==> config.mk <==
export PLATFORM = asap7
export DESIGN_NAME = eth_tx10_frame
export DESIGN_NICKNAME = d
export VERILOG_FILES = /design/src/rtl/eth_pkg.sv /design/src/rtl/eth_crc32_serial.sv /design/src/rtl/eth_tx10_frame.sv
export SDC_FILE = /design/constraint.sdc
export NUM_CORES = 1
export LEC_CHECK = 0
export BUFFER_PORTS_ARGS = -buffer_cell BUFx2_ASAP7_75t_R
export CAP_MARGIN = 15
export CORE_MARGIN = 0.5
export CORE_UTILIZATION = 25
export CORNER = WC
export DETAILED_ROUTE_END_ITERATION = 10
export PLACE_DENSITY = 0.48
export SLEW_MARGIN = 20
export SYNTH_ARGS = -nofsm -noshare
export SYNTH_HDL_FRONTEND = slang
export SYNTH_SLANG_ARGS = --single-unit
==> constraint.sdc <==
# times in ps, capacitances in fF
create_clock -name clk -period 1225 [get_ports clk]
set_input_delay 245 -clock clk [delete_from_list [all_inputs] [get_ports clk]]
set_output_delay 245 -clock clk [all_outputs]
set_load 2 [all_outputs]
==> src/rtl/eth_pkg.sv <==
// Shared constants and FSM state encoding for the 10BASE-T frame transmitter.
// States: IDLE wait/NLP | PREAMBLE 0x55 bytes | SFD | DATA payload | PAD zeros | FCS | SOI high | IPG low
package eth_pkg;

  localparam logic [31:0] CRC_INIT      = 32'hFFFF_FFFF;
  localparam logic [31:0] CRC_POLY      = 32'h04C1_1DB7;
  localparam logic [7:0]  PREAMBLE_BYTE = 8'h55;
  localparam logic [7:0]  SFD_BYTE      = 8'hD5;

  typedef enum logic [2:0] {
    ST_IDLE     = 3'd0,
    ST_PREAMBLE = 3'd1,
    ST_SFD      = 3'd2,
    ST_DATA     = 3'd3,
    ST_PAD      = 3'd4,
    ST_FCS      = 3'd5,
    ST_SOI      = 3'd6,
    ST_IPG      = 3'd7
  } state_t;

endpackage

==> src/rtl/eth_crc32_serial.sv <==
// Bit-serial MSB-first CRC-32 register; callers qualify every control with the half-bit strobe.
module eth_crc32_serial
  import eth_pkg::*;
(
  input  logic clk,
  input  logic rst,
  input  logic init_i,
  input  logic shift_in_i,
  input  logic bit_i,
  input  logic shift_out_i,
  output logic msb_o
);

  logic [31:0] crc_q, crc_d;

  always_comb begin
    crc_d = crc_q;
    if (init_i) begin
      crc_d = CRC_INIT;
    end else if (shift_in_i) begin
      crc_d = {crc_q[30:0], 1'b0} ^ ({32{bit_i ^ crc_q[31]}} & CRC_POLY);
    end else if (shift_out_i) begin
      crc_d = {crc_q[30:0], 1'b0};
    end
  end

  always_ff @(posedge clk or posedge rst) begin
    if (rst) begin
      crc_q <= CRC_INIT;
    end else begin
      crc_q <= crc_d;
    end
  end

  assign msb_o = crc_q[31];

endmodule

==> src/rtl/eth_tx10_frame.sv <==
// 10BASE-T frame transmitter: preamble, SFD, BRAM payload, pad, FCS, SOI, IPG and idle NLPs,
// Manchester-encoded one half-bit per clk_stb.
module eth_tx10_frame
  import eth_pkg::*;
#(
  parameter int ADDR_W         = 10,
  parameter int PREAMBLE_BYTES = 7,
  parameter int MIN_LEN        = 60,
  parameter int PAD_EN         = 1,
  parameter int SOI_HALFBITS   = 6,
  parameter int IPG_HALFBITS   = 193,
  parameter int NLP_PERIOD     = 320000
) (
  input  logic              clk,
  input  logic              rst,
  input  logic              clk_stb,
  input  logic              start,
  input  logic [ADDR_W:0]   len,
  output logic              busy,
  output logic              done,
  output logic              tx_p,
  output logic              bram_rd_en,
  output logic [ADDR_W-1:0] bram_rd_addr,
  input  logic [7:0]        bram_rd_data
);

  localparam int LEN_W   = ADDR_W + 1;
  localparam int TMR_MAX = (IPG_HALFBITS > SOI_HALFBITS) ? IPG_HALFBITS : SOI_HALFBITS;
  localparam int TMR_W   = (TMR_MAX > 1) ? $clog2(TMR_MAX) : 1;
  localparam int NLP_W   = $clog2(NLP_PERIOD + 1);

  localparam logic [LEN_W-1:0] MAX_LEN   = {1'b1, {ADDR_W{1'b0}}};
  localparam logic [LEN_W-1:0] MIN_LEN_V = LEN_W'(MIN_LEN);
  localparam logic [LEN_W-1:0] PRE_LAST  = LEN_W'(PREAMBLE_BYTES - 1);
  localparam logic [LEN_W-1:0] FCS_LAST  = LEN_W'(3);
  localparam logic [TMR_W-1:0] SOI_LAST  = TMR_W'(SOI_HALFBITS - 1);
  localparam logic [TMR_W-1:0] IPG_LAST  = TMR_W'(IPG_HALFBITS - 1);
  localparam logic [NLP_W-1:0] NLP_TC    = NLP_W'(NLP_PERIOD);

  state_t              state_q, state_d;
  logic                pend_q, pend_d;
  logic [LEN_W-1:0]    len_q, len_d;
  logic [3:0]          half_q, half_d;
  logic [LEN_W-1:0]    byte_q, byte_d;
  logic [TMR_W-1:0]    tmr_q, tmr_d;
  logic [NLP_W-1:0]    nlp_q, nlp_d;
  logic [7:0]          dat_q, dat_d;
  logic [7:0]          nxt_q, nxt_d;
  logic                tx_q, tx_d;
  logic                busy_q, busy_d;
  logic                done_q, done_d;
  logic                rd_en_q, rd_en_d;
  logic [ADDR_W-1:0]   rd_addr_q, rd_addr_d;

  logic                crc_init, crc_shift_in, crc_shift_out, crc_bit, crc_msb;
  logic                cur_bit, byte_end, launch, pad_needed;
  logic [LEN_W-1:0]    byte_inc, len_eff;

  assign byte_inc   = byte_q + LEN_W'(1);
  assign byte_end   = (half_q == 4'd15);
  assign len_eff    = (len > MAX_LEN) ? MAX_LEN : len;
  assign pad_needed = (PAD_EN != 0) && (len_q < MIN_LEN_V);
  // An NLP due on this strobe wins; a pending frame launches on the following strobe.
  assign launch     = clk_stb && (state_q == ST_IDLE) && pend_q && (nlp_q != NLP_TC);

  always_comb begin
    cur_bit = 1'b0;
    case (state_q)
      ST_PREAMBLE: cur_bit = PREAMBLE_BYTE[half_q[3:1]];
      ST_SFD:      cur_bit = SFD_BYTE[half_q[3:1]];
      ST_DATA:     cur_bit = dat_q[half_q[3:1]];
      ST_FCS:      cur_bit = ~crc_msb;
      default:     cur_bit = 1'b0;
    endcase
  end

  always_comb begin
    state_d       = state_q;
    pend_d        = pend_q;
    len_d         = len_q;
    half_d        = half_q;
    byte_d        = byte_q;
    tmr_d         = tmr_q;
    nlp_d         = nlp_q;
    dat_d         = dat_q;
    nxt_d         = nxt_q;
    tx_d          = tx_q;
    busy_d        = busy_q;
    done_d        = 1'b0;
    rd_en_d       = rd_en_q;
    rd_addr_d     = rd_addr_q;
    crc_init      = 1'b0;
    crc_shift_in  = 1'b0;
    crc_shift_out = 1'b0;
    crc_bit       = 1'b0;

    if ((state_q == ST_IDLE) && !launch && start && (len != '0)) begin
      pend_d = 1'b1;
      len_d  = len_eff;
    end

    if (clk_stb) begin
      case (state_q)
        ST_IDLE: begin
          tx_d = 1'b0;
          if (nlp_q == NLP_TC) begin
            tx_d  = 1'b1;
            nlp_d = '0;
          end else if (pend_q) begin
            state_d = ST_PREAMBLE;
            pend_d  = 1'b0;
            busy_d  = 1'b1;
            half_d  = '0;
            byte_d  = '0;
          end else begin
            nlp_d = nlp_q + NLP_W'(1);
          end
        end

        ST_SOI: begin
          tx_d = 1'b1;
          if (tmr_q == '0) begin
            state_d = ST_IPG;
            tmr_d   = IPG_LAST;
          end else begin
            tmr_d = tmr_q - TMR_W'(1);
          end
        end

        ST_IPG: begin
          tx_d = 1'b0;
          if (tmr_q == '0) begin
            state_d = ST_IDLE;
            busy_d  = 1'b0;
            done_d  = 1'b1;
            nlp_d   = '0;
          end else begin
            tmr_d = tmr_q - TMR_W'(1);
          end
        end

        default: begin
          tx_d   = cur_bit ^ ~half_q[0];
          half_d = half_q + 4'd1;
          case (state_q)
            ST_PREAMBLE: begin
              crc_init = 1'b1;
              if (byte_end) begin
                if (byte_q == PRE_LAST) begin
                  state_d = ST_SFD;
                  byte_d  = '0;
                end else begin
                  byte_d = byte_inc;
                end
              end
            end

            ST_SFD: begin
              if (half_q == 4'd13) begin
                rd_en_d   = 1'b1;
                rd_addr_d = '0;
              end
              if (half_q == 4'd14) begin
                rd_en_d = 1'b0;
                nxt_d   = bram_rd_data;
              end
              if (byte_end) begin
                state_d = ST_DATA;
                byte_d  = '0;
                dat_d   = nxt_q;
              end
            end

            ST_DATA: begin
              crc_shift_in = half_q[0];
              crc_bit      = cur_bit;
              if ((half_q == 4'd13) && (byte_inc < len_q)) begin
                rd_en_d   = 1'b1;
                rd_addr_d = ADDR_W'(byte_inc);
              end
              if (half_q == 4'd14) begin
                rd_en_d = 1'b0;
                nxt_d   = bram_rd_data;
              end
              if (byte_end) begin
                if (byte_inc == len_q) begin
                  // Keep counting through the pad so PAD ends at MIN_LEN total bytes.
                  byte_d  = byte_inc;
                  state_d = pad_needed ? ST_PAD : ST_FCS;
                  if (!pad_needed) begin
                    byte_d = '0;
                  end
                end else begin
                  byte_d = byte_inc;
                  dat_d  = nxt_q;
                end
              end
            end

            ST_PAD: begin
              crc_shift_in = half_q[0];
              crc_bit      = 1'b0;
              if (byte_end) begin
                if (byte_inc == MIN_LEN_V) begin
                  state_d = ST_FCS;
                  byte_d  = '0;
                end else begin
                  byte_d = byte_inc;
                end
              end
            end

            ST_FCS: begin
              crc_shift_out = half_q[0];
              if (byte_end) begin
                if (byte_q == FCS_LAST) begin
                  state_d = ST_SOI;
                  tmr_d   = SOI_LAST;
                end else begin
                  byte_d = byte_inc;
                end
              end
            end

            default: begin
              state_d = ST_IDLE;
            end
          endcase
        end
      endcase
    end
  end

  always_ff @(posedge clk or posedge rst) begin
    if (rst) begin
      state_q   <= ST_IDLE;
      pend_q    <= 1'b0;
      len_q     <= '0;
      half_q    <= '0;
      byte_q    <= '0;
      tmr_q     <= '0;
      nlp_q     <= '0;
      dat_q     <= '0;
      nxt_q     <= '0;
      tx_q      <= 1'b0;
      busy_q    <= 1'b0;
      done_q    <= 1'b0;
      rd_en_q   <= 1'b0;
      rd_addr_q <= '0;
    end else begin
      state_q   <= state_d;
      pend_q    <= pend_d;
      len_q     <= len_d;
      half_q    <= half_d;
      byte_q    <= byte_d;
      tmr_q     <= tmr_d;
      nlp_q     <= nlp_d;
      dat_q     <= dat_d;
      nxt_q     <= nxt_d;
      tx_q      <= tx_d;
      busy_q    <= busy_d;
      done_q    <= done_d;
      rd_en_q   <= rd_en_d;
      rd_addr_q <= rd_addr_d;
    end
  end

  eth_crc32_serial u_crc (
    .clk         (clk),
    .rst         (rst),
    .init_i      (crc_init),
    .shift_in_i  (crc_shift_in),
    .bit_i       (crc_bit),
    .shift_out_i (crc_shift_out),
    .msb_o       (crc_msb)
  );

  assign tx_p         = tx_q;
  assign busy         = busy_q;
  assign done         = done_q;
  assign bram_rd_en   = rd_en_q;
  assign bram_rd_addr = rd_addr_q;

endmodule

==> results_dict.tcl, run 1 <==
set metrics [dict create \
    status "finished, final reports clean" \
    hold_buffers 0 \
    critPathSlowestCell "DFFASRHQNx1" \
    routed_wirelength_mm 2.04 \
    place_area_sq_um 110 \
    core_area_sq_um 399 \
    initial_core_util_pct 25.2 \
    cp.arrival_ps 949 \
    r2r_setup_slack_ps 389 \
    post-place-ws_ps 400 \
    syn2layout_area_growth_pct 15.0 \
    ys.flop_type "DFFASRHQNx1" \
    grt_max_degree 49 \
    cp.depth 8 \
    hp-class "register to register" \
    cts_max_level 4 \
    powerDensity_nw_per_um2 2990 \
    synth_cell_type_count 37 \
    io_buffers 36 \
    antenna_cells 0 \
    netlist_area_sq_um 101 \
    die_w_microns 21.1 \
    r2r-start "byte_q[2]$_DFFE_PP0P_" \
    fmax_mhz 1200 \
    dp_hpwl_mm 1.48 \
    clkSlewWorstSetupHoldPaths_ps 21 \
    power_leakage_nw 1210 \
    setup_viol 0 \
    max_slew_margin_pct 31.6 \
    drc 0 \
    crit_top_cell "AOI211x1" \
    crit_path_end_kind "register" \
    ios 37 \
    cp_top_family "simple AND/OR/NAND/NOR gates" \
    crit_chain "OR5x1, OR3x1, XNOR2x2, AOI211x1, OR4x1, AOI211x1, NOR2x1, OA21x2" \
    initialDrtViolationCount 146 \
    clockBufferDepth 2 \
    rsz0062_at_grt "no" \
    yosysWarnings 1 \
    drtPass1Iterations 4 \
    path_max_fanout 11 \
    grtUsageTotal_pct 5.81 \
    finalPower_mw 0.346 \
    die_y_microns 21.1 \
    avgSynthCellArea_sq_um 0.149 \
    gp_congestion 0.555 \
    crit_start "byte_q[2]$_DFFE_PP0P_" \
    detail-route-antenna-nets 0 \
    cpPeakStageDelay_ps 138 \
    multi_input_area_sq_um 49.2 \
    slew_violations 0 \
    cp.required_ps 1337 \
    final.period_utilization_pct 68.3 \
    layout_common_cells "DFFASRHQNx1, TIEHIx1, INVx1" \
    vias_per_cell 7.02 \
    final_core_util_pct 29.0 \
    worstMarginPinSlew_ps 219 \
    via_count 6835 \
    worst-path-buf-inv 0 \
    r2r_cells 8 \
    cts_setup_buffers 0 \
    setup_ws_ps 389 \
    clk_latency_ps 124 \
    crit_path_end "bram_rd_addr[1]$_DFFE_PP0P_" \
    std_cell_rows 74 \
    hold_viol 0 \
    synth-seq-cells 119 \
    cts_sinks 119 \
    grt_pass1_wl_mm 3.23 \
    clock_skew_ps 8.13 \
    die_area_sq_um 444 \
    synthArstFlopShare_pct 100 \
    fillers 1852 \
    nets 836 \
    grt_overflow 0 \
    tns_ps 0 \
    grt_pass1_vias 6025 \
    r2r_end "bram_rd_addr[1]$_DFFE_PP0P_" \
    final_area_sq_um 116 \
    routedWlPerCell_microns 2.10 \
    cts_resized 0 \
    register_area_sq_um 45.1 \
    clockRootBuffer "BUFx4" \
    drive_gt1_share_pct 25.9 \
    cts_tree "done" \
    ir_drop_mv 0.887 \
    path_class "register to register" \
    hold_depth 1 \
    cap_violations 0 \
    cp-start-kind "register" \
    ys_seq_area_share_pct 44.8 \
    fin_crit_ps 836 \
    cts_inserted_buffers 17 \
    synth_cells 674 \
]
==> routing by layer <==
layer | vias up | GRT usage [%] | routed length (microns) | part of all wire [%]
M1 | 2538 | - | - | -
M2 | 4033 | 13.8 | 876 | 43
M3 | 219 | 11.7 | 1040 | 51
M4 | 45 | 1.55 | 95 | 4.6
M7 | - | 0 | 0 | 0
M5 | 0 | 1.29 | 34 | 1.7
M6 | 0 | 0 | 0 | 0
==> logic make-up (layout without fill, tap and decap cells) <==
group / Yosys count / in the layout / synth area share, %
AO/OA/AOI/OAI: 192 / 192 / 22.8
XOR/XNOR: 36 / 36 / 5.74
buffers and inverters: 108 / 142 / 6.26
flip-flops: 119 / 119 / 44.8
other: 1 / 119 / 0.0435
AND/OR/NAND/NOR: 218 / 218 / 20.3
==> power breakdown <==
group	internal (mW)	leakage (nW)	total, mW	switching, mW
Clock	0.0627	101	0.0999	0.0370
Sequential	0.117	314	0.141	0.0246
Combinational	0.0583	792	0.105	0.0457
Total	0.238	1210	0.346	0.107
==> flip-flops by register name, summed over array words and instances, names as in the netlist, 4 cells and up <==
| signal | cells |
|---|---|
| half_q | 4 |
| dat_q | 8 |
| nxt_q | 8 |
| nlp_q | 19 |
| len_q | 11 |
| bram_rd_addr | 10 |
| byte_q | 11 |
| u_crc.crc_q | 32 |
| tmr_q | 8 |
==> through the flow <==
stage / hold WS [ps] / instances
global route: 85.7 / 974
finish: 81.2 / 974
detailed placement: 83.4 / 938
global placement: 82.7 / 938
CTS: 82.8 / 970
floorplan: 79.1 / 792
==> cells in the mapped netlist (3+ instances only) <==
master,instances,area [sq um]
OA21x2,41,4.18
OAI21x1,22,2.57
AO21x1,36,3.15
AOI22x1,33,4.81
AOI21x1,18,2.10
OA211x2,12,1.40
AO32x1,8,0.933
AO221x1,3,0.437
AOI211x1,4,0.700
NOR2x1,25,2.19
OR4x1,19,1.94
OR5x1,5,0.583
XOR2x2,10,1.60
AND2x2,27,2.36
OR2x2,9,0.787
AO31x2,4,0.933
OAI22x1,4,0.583
AND4x1,16,1.63
DFFASRHQNx1,119,45.1
OR3x1,23,2.01
AND5x1,5,0.583
BUFx2,37,2.70
AND3x1,48,4.20
NAND2x1,35,3.06
INVx1,65,2.84
BUFx6f,4,0.583
XNOR2x2,26,4.17
==> cell type report <==
type	instances	area share (%)
multi-input cells	446	42.5
clock inverters	5	0.353
repair buffers	45	3.35
well taps	148	3.73
inverters	65	2.49
tie cells	119	4.50
flip-flops and latches	119	39.0
clock buffers	27	4.12
==> worst min path at each step <==
stage                                     start                          end  slack [ps]
global route         u_crc.crc_q[2]$_DFFE_PP1P_   u_crc.crc_q[3]$_DFFE_PP1P_          86
CTS                  u_crc.crc_q[2]$_DFFE_PP1P_   u_crc.crc_q[3]$_DFFE_PP1P_          83
floorplan           bram_rd_addr[0]$_DFFE_PP0P_  bram_rd_addr[0]$_DFFE_PP0P_          79
detailed placement  bram_rd_addr[5]$_DFFE_PP0P_  bram_rd_addr[5]$_DFFE_PP0P_          83
global placement    bram_rd_addr[8]$_DFFE_PP0P_  bram_rd_addr[8]$_DFFE_PP0P_          83
finish              u_crc.crc_q[23]$_DFFE_PP1P_  u_crc.crc_q[24]$_DFFE_PP1P_          81
Note: power is estimated with default switching activity, not from simulation.
==> run 2: changes to the inputs <==
Settings changed: PLACE_DENSITY 0.48 to 0.49.
Clock period 1225 ps to 680 ps, I/O delays scaled along.
==> run 2 against run 1 <==
Sequential cell count is the same; fmax grew 24%; final cell count grew 3.5%; sequential power grew 76%; largest cell class unchanged.
==> results_dict.tcl, run 2 (synthesis results as in run 1) <==
set metrics [dict create \
    status "finished, final reports clean" \
    fin_crit_ps 673 \
    cap_violations 0 \
    hold_buffers 0 \
    worst-path-buf-inv 2 \
    dp_hpwl_mm 1.52 \
    worstMarginPinSlew_ps 229 \
    cts_tree "done" \
    clockRootBuffer "BUFx4" \
    syn2layout_area_growth_pct 18.2 \
    antenna_cells 0 \
    crit_path_end_kind "register" \
    initialDrtViolationCount 83 \
    grt_pass1_wl_mm 3.33 \
    clock_skew_ps 7.74 \
    slew_violations 0 \
    regMostFlops "u_crc.crc_q" \
    top_regs "u_crc.crc_q x32, nlp_q x19" \
    path_class "register to register" \
    powerDensity_nw_per_um2 5350 \
    detail-route-antenna-nets 0 \
    drtPass1Iterations 4 \
    grt_overflow 0 \
    die_w_microns 21.1 \
    clkSlewWorstSetupHoldPaths_ps 22 \
    wl_m2_microns 911 \
    via_count 6939 \
    vias_per_cell 6.88 \
    fmax_mhz 1490 \
    path_max_fanout 7 \
    r2r-start "byte_q[1]$_DFFE_PP0P_" \
    die_y_microns 21.1 \
    final.period_utilization_pct 99.0 \
    hp-class "input port to async pin" \
    cts_inserted_buffers 17 \
    clockBufferDepth 2 \
    power_leakage_nw 1300 \
    std_cell_rows 74 \
    setup_ws_ps 6.90 \
    grt_pass1_vias 6272 \
    critPathSlowestCell "OR5x1" \
    gp_congestion 0.552 \
    rsz0062_at_grt "yes" \
    core_area_sq_um 399 \
    wl_m3_mm 1.04 \
    crit_top_cell "OR4x1" \
    largest_reg_flops 32 \
    die_area_sq_um 444 \
    cp-start-kind "register" \
    tns_ps 0 \
    cp.arrival_ps 762 \
    initial_core_util_pct 25.2 \
    r2r_end "bram_rd_addr[0]$_DFFE_PP0P_" \
    cp_top_family "simple AND/OR/NAND/NOR gates" \
    routed_wirelength_mm 2.09 \
    clk_latency_ps 125 \
    r2r_setup_slack_ps 7 \
    hold_viol 0 \
    cpPeakStageDelay_ps 104 \
    layout_common_cells "DFFASRHQNx1, TIEHIx1, BUFx2" \
    nets 872 \
    max_slew_margin_pct 28.5 \
    io_buffers 36 \
    ios 37 \
    cts_max_level 4 \
    drc 0 \
    cts_sinks 119 \
    post-place-ws_ps 3.76 \
    cp.required_ps 769 \
    setup_viol 0 \
    routedWlPerCell_microns 2.07 \
    grtUsageTotal_pct 5.94 \
    finalPower_mw 0.637 \
    r2r_cells 10 \
    grt_max_degree 68 \
    drive_gt1_share_pct 29.0 \
    crit_chain "OR5x1, BUFx3, OR3x1, OA211x2, AO32x1, OA21x2, OR4x1, BUFx6f, OR4x1, OAI21x1" \
    ir_drop_mv 1.64 \
    wl_m4_microns 101 \
]
run 2: metrics by stage:
stage | instance area [sq um] | std cells | util [%] | hold WS [ps]
6_report | 119 | 1008 | 29.8 | 28.3
5_1_grt | 119 | 1008 | 29.8 | 20.2
4_1_cts | 118 | 1002 | 29.5 | 41.4
3_5_place_dp | 112 | 972 | 28.2 | 84.4
3_3_place_gp | 112 | 972 | 28.2 | 83.1
2_1_floorplan | 106 | 792 | - | 79.1
run 2: layout make-up:
cell class | instances | area [sq um]
fillers | 1836 | 280
multi-input cells | 446 | 49.2
flip-flops and latches | 119 | 45.1
repair buffers | 81 | 6.87
tie cells | 119 | 5.21
clock buffers | 26 | 5.02
well taps | 148 | 4.32
inverters | 65 | 2.90
clock inverters | 4 | 0.321
run 2: where the power goes:
group          switching [mW]  internal (mW)  leakage [nW]
Combinational          0.0914          0.110           873
Clock                  0.0661          0.121           107
Sequential             0.0376          0.210           314
run 2: how the worst max path moves through the flow:
stage | from | to | slack (ps) | cells past startpoint
floorplan | tmr_q[0]$_DFFE_PP0P_ | nlp_q[7]$_DFFE_PP0P_ | 27 | 9
global placement | byte_q[4]$_DFFE_PP0P_ | bram_rd_addr[0]$_DFFE_PP0P_ | 14 | 10
detailed placement | byte_q[4]$_DFFE_PP0P_ | bram_rd_addr[0]$_DFFE_PP0P_ | 4 | 10
CTS | byte_q[0]$_DFFE_PP0P_ | bram_rd_addr[7]$_DFFE_PP0P_ | 2 | 10
global route | byte_q[2]$_DFFE_PP0P_ | bram_rd_addr[0]$_DFFE_PP0P_ | -6 | 10
finish | byte_q[1]$_DFFE_PP0P_ | bram_rd_addr[0]$_DFFE_PP0P_ | 7 | 10
run 2: what timing repair did:
item / 4_1_cts / 5_1_grt
endpoints found under the setup margin: 1 / 20
resized for setup: 0 / 5
cloned: 0 / 1
hold endpoints to repair: 0 / 0
pin swaps: 1 / 8
setup buffers: 0 / 3
run 2: layer usage:
| metal | share of wire (%) | up-vias | GRT usage, % |
|---|---|---|---|
| M4 | 4.8 | 44 | 1.75 |
| M1 | - | 2607 | - |
| M5 | 1.5 | 0 | 1.28 |
| M7 | 0 | - | 0 |
| M2 | 44 | 4053 | 14.4 |
| M6 | 0 | 0 | 0 |
| M3 | 50 | 235 | 11.7 |
==> run 3: changes to the inputs <==
Settings changed: PLACE_DENSITY 0.49 to 0.48.
Clock period 680 ps to 770 ps, I/O delays scaled along.
==> run 3 against run 2 <==
Hold slack better by 34 ps; global-route usage about the same; sequential cell count unchanged; die area unchanged; via count down 2.8%; cell area down 2.4%; clock skew up 0.98 ps; fmax down 8.0%; first-iteration DRC count up 92%; setup slack better by 31 ps; final cell count down 2.8%; non-clock buffer count down 28; highest routed layer unchanged.
==> results_dict.tcl, run 3 (synthesis results as in run 1) <==
set metrics [dict create \
    status "finished, final reports clean" \
    cp-start-kind "register" \
    p_switching_mw 0.171 \
    top_regs "u_crc.crc_q x32, nlp_q x19" \
    grt_pass1_wl_mm 3.29 \
    ios 37 \
    drtPass1Iterations 4 \
    ir_drop_mv 1.27 \
    cts_tree "done" \
    hold_depth 2 \
    r2r_setup_slack_ps 38 \
    clkPwrFrac_pct 29.8 \
    fin_crit_ps 732 \
    vias_per_cell 6.88 \
    grt_overflow 0 \
    cpPeakStageDelay_ps 124 \
    hp-class "input port to register" \
    tns_ps 0 \
    die_y_microns 21.1 \
    cts_max_level 4 \
    detail-route-antenna-nets 0 \
    clock_skew_ps 8.71 \
    crit_top_cell "OA21x2" \
    critPathSlowestCell "OR5x1" \
    holdWs_ps 62.1 \
    crit_start "byte_q[2]$_DFFE_PP0P_" \
    routed_wirelength_mm 2.05 \
    std_cell_rows 74 \
    powerDensity_nw_per_um2 4810 \
    initialDrtViolationCount 159 \
    path_class "register to register" \
    cts_inserted_buffers 17 \
    clkSlewWorstSetupHoldPaths_ps 22 \
    rsz0062_at_grt "no" \
    setup_viol 0 \
    r2r_end "bram_rd_addr[1]$_DFFE_PP0P_" \
    grtUsageTotal_pct 5.93 \
    io_buffers 36 \
    hold_viol 0 \
    cap_violations 0 \
    layout_common_cells "DFFASRHQNx1, TIEHIx1, INVx1" \
    wl_m2_microns 900 \
    hp-start "bram_rd_data[4]" \
    worstMarginPinSlew_ps 228 \
    dp_hpwl_mm 1.46 \
    cts_resized 0 \
    wl_m3_mm 1.02 \
    clockBufferDepth 2 \
    pwr-share-seq_pct 39.4 \
    top_layer_used "M5" \
    switching_share_pct 30.5 \
    r2r_cells 8 \
    syn2layout_area_growth_pct 15.4 \
    gp_congestion 0.552 \
    clk_latency_ps 126 \
    power_leakage_nw 1220 \
    antenna_cells 0 \
    drive_gt1_share_pct 26.4 \
    clockRootBuffer "BUFx4" \
    routedWlPerCell_microns 2.09 \
    via_count 6747 \
    max_slew_margin_pct 28.7 \
    die_area_sq_um 444 \
    regMostFlops "u_crc.crc_q" \
    slew_violations 0 \
    grt_pass1_vias 6203 \
    final.period_utilization_pct 95.0 \
    crit_chain "OR5x1, OR3x1, OA211x2, AO32x1, OA21x2, OR4x1, NOR2x1, OA21x2" \
    nets 844 \
    cp.required_ps 861 \
    r2r-start "byte_q[2]$_DFFE_PP0P_" \
    crit_path_end_kind "register" \
    cp.arrival_ps 823 \
    hold_buffers 0 \
    wl_m4_microns 97 \
    initial_core_util_pct 25.2 \
    core_area_sq_um 399 \
    die_w_microns 21.1 \
    fmax_mhz 1370 \
    drc 0 \
    cts_sinks 119 \
    path_max_fanout 11 \
    cts_setup_buffers 0 \
    grt_max_degree 55 \
    intPower_mw 0.387 \
    whs_endpoint "nxt_q[4]$_DFFE_PP0P_" \
    pwr-share-comb_pct 30.8 \
    largest_reg_flops 32 \
]
[run 3: changes by cell type in the layout (fill, tap and decap cells not counted), sizes merged]
cell	before	now
BUF	107	79
[run 3: power groups by stage]
stage,Clock (mW),Combinational (mW),Sequential [mW]
after floorplan,0,0.157,0.216
after global placement,0,0.173,0.224
after detailed placement,0,0.173,0.223
after CTS,0.170,0.173,0.221
after global routing,0.176,0.182,0.224
final,0.167,0.172,0.220
[run 3: worst max-delay path, delay by kind of cell (launching register included)]
| family | cells | cell delay, ps |
|---|---|---|
| flops | 1 | 94 |
| compound gates | 4 | 207 |
| simple gates | 4 | 392 |
[run 3: layout make-up]
cell class              count  area [sq um]
inverters                  65          2.90
multi-input cells         446          49.2
repair buffers             53          3.98
flip-flops and latches    119          45.1
well taps                 148          4.32
clock inverters             4         0.321
fillers                  1834           283
clock buffers              26          5.09
tie cells                 119          5.21
[run 3: metal layers]
metal	vias up	GRT usage [%]
M1	2551	-
M2	3938	14.5
M3	215	11.5
M4	43	1.63
M5	0	1.34
M6	0	0
M7	-	0
[run 3: worst max-delay path by stage]
| stage | end | slack (ps) | cells past startpoint |
|---|---|---|---|
| after floorplan | nlp_q[7]$_DFFE_PP0P_ | 117 | 9 |
| after global placement | bram_rd_addr[1]$_DFFE_PP0P_ | 49 | 8 |
| after detailed placement | bram_rd_addr[1]$_DFFE_PP0P_ | 45 | 8 |
| after CTS | bram_rd_addr[1]$_DFFE_PP0P_ | 40 | 8 |
| after global routing | bram_rd_addr[1]$_DFFE_PP0P_ | 19 | 8 |
| final | bram_rd_addr[1]$_DFFE_PP0P_ | 38 | 8 |
[run 3: stage by stage]
stage / util (%) / power (mW) / std cells / worst slack [ps] / cell area (sq um)
floorplan: - / 0.373 / 792 / 117 / 106
global placement: 27.7 / 0.397 / 950 / 48.8 / 111
detailed placement: 27.7 / 0.396 / 950 / 45.2 / 111
CTS: 29.1 / 0.564 / 980 / 40.2 / 116
global route: 29.1 / 0.582 / 980 / 18.8 / 116
finish: 29.1 / 0.559 / 980 / 38.4 / 116
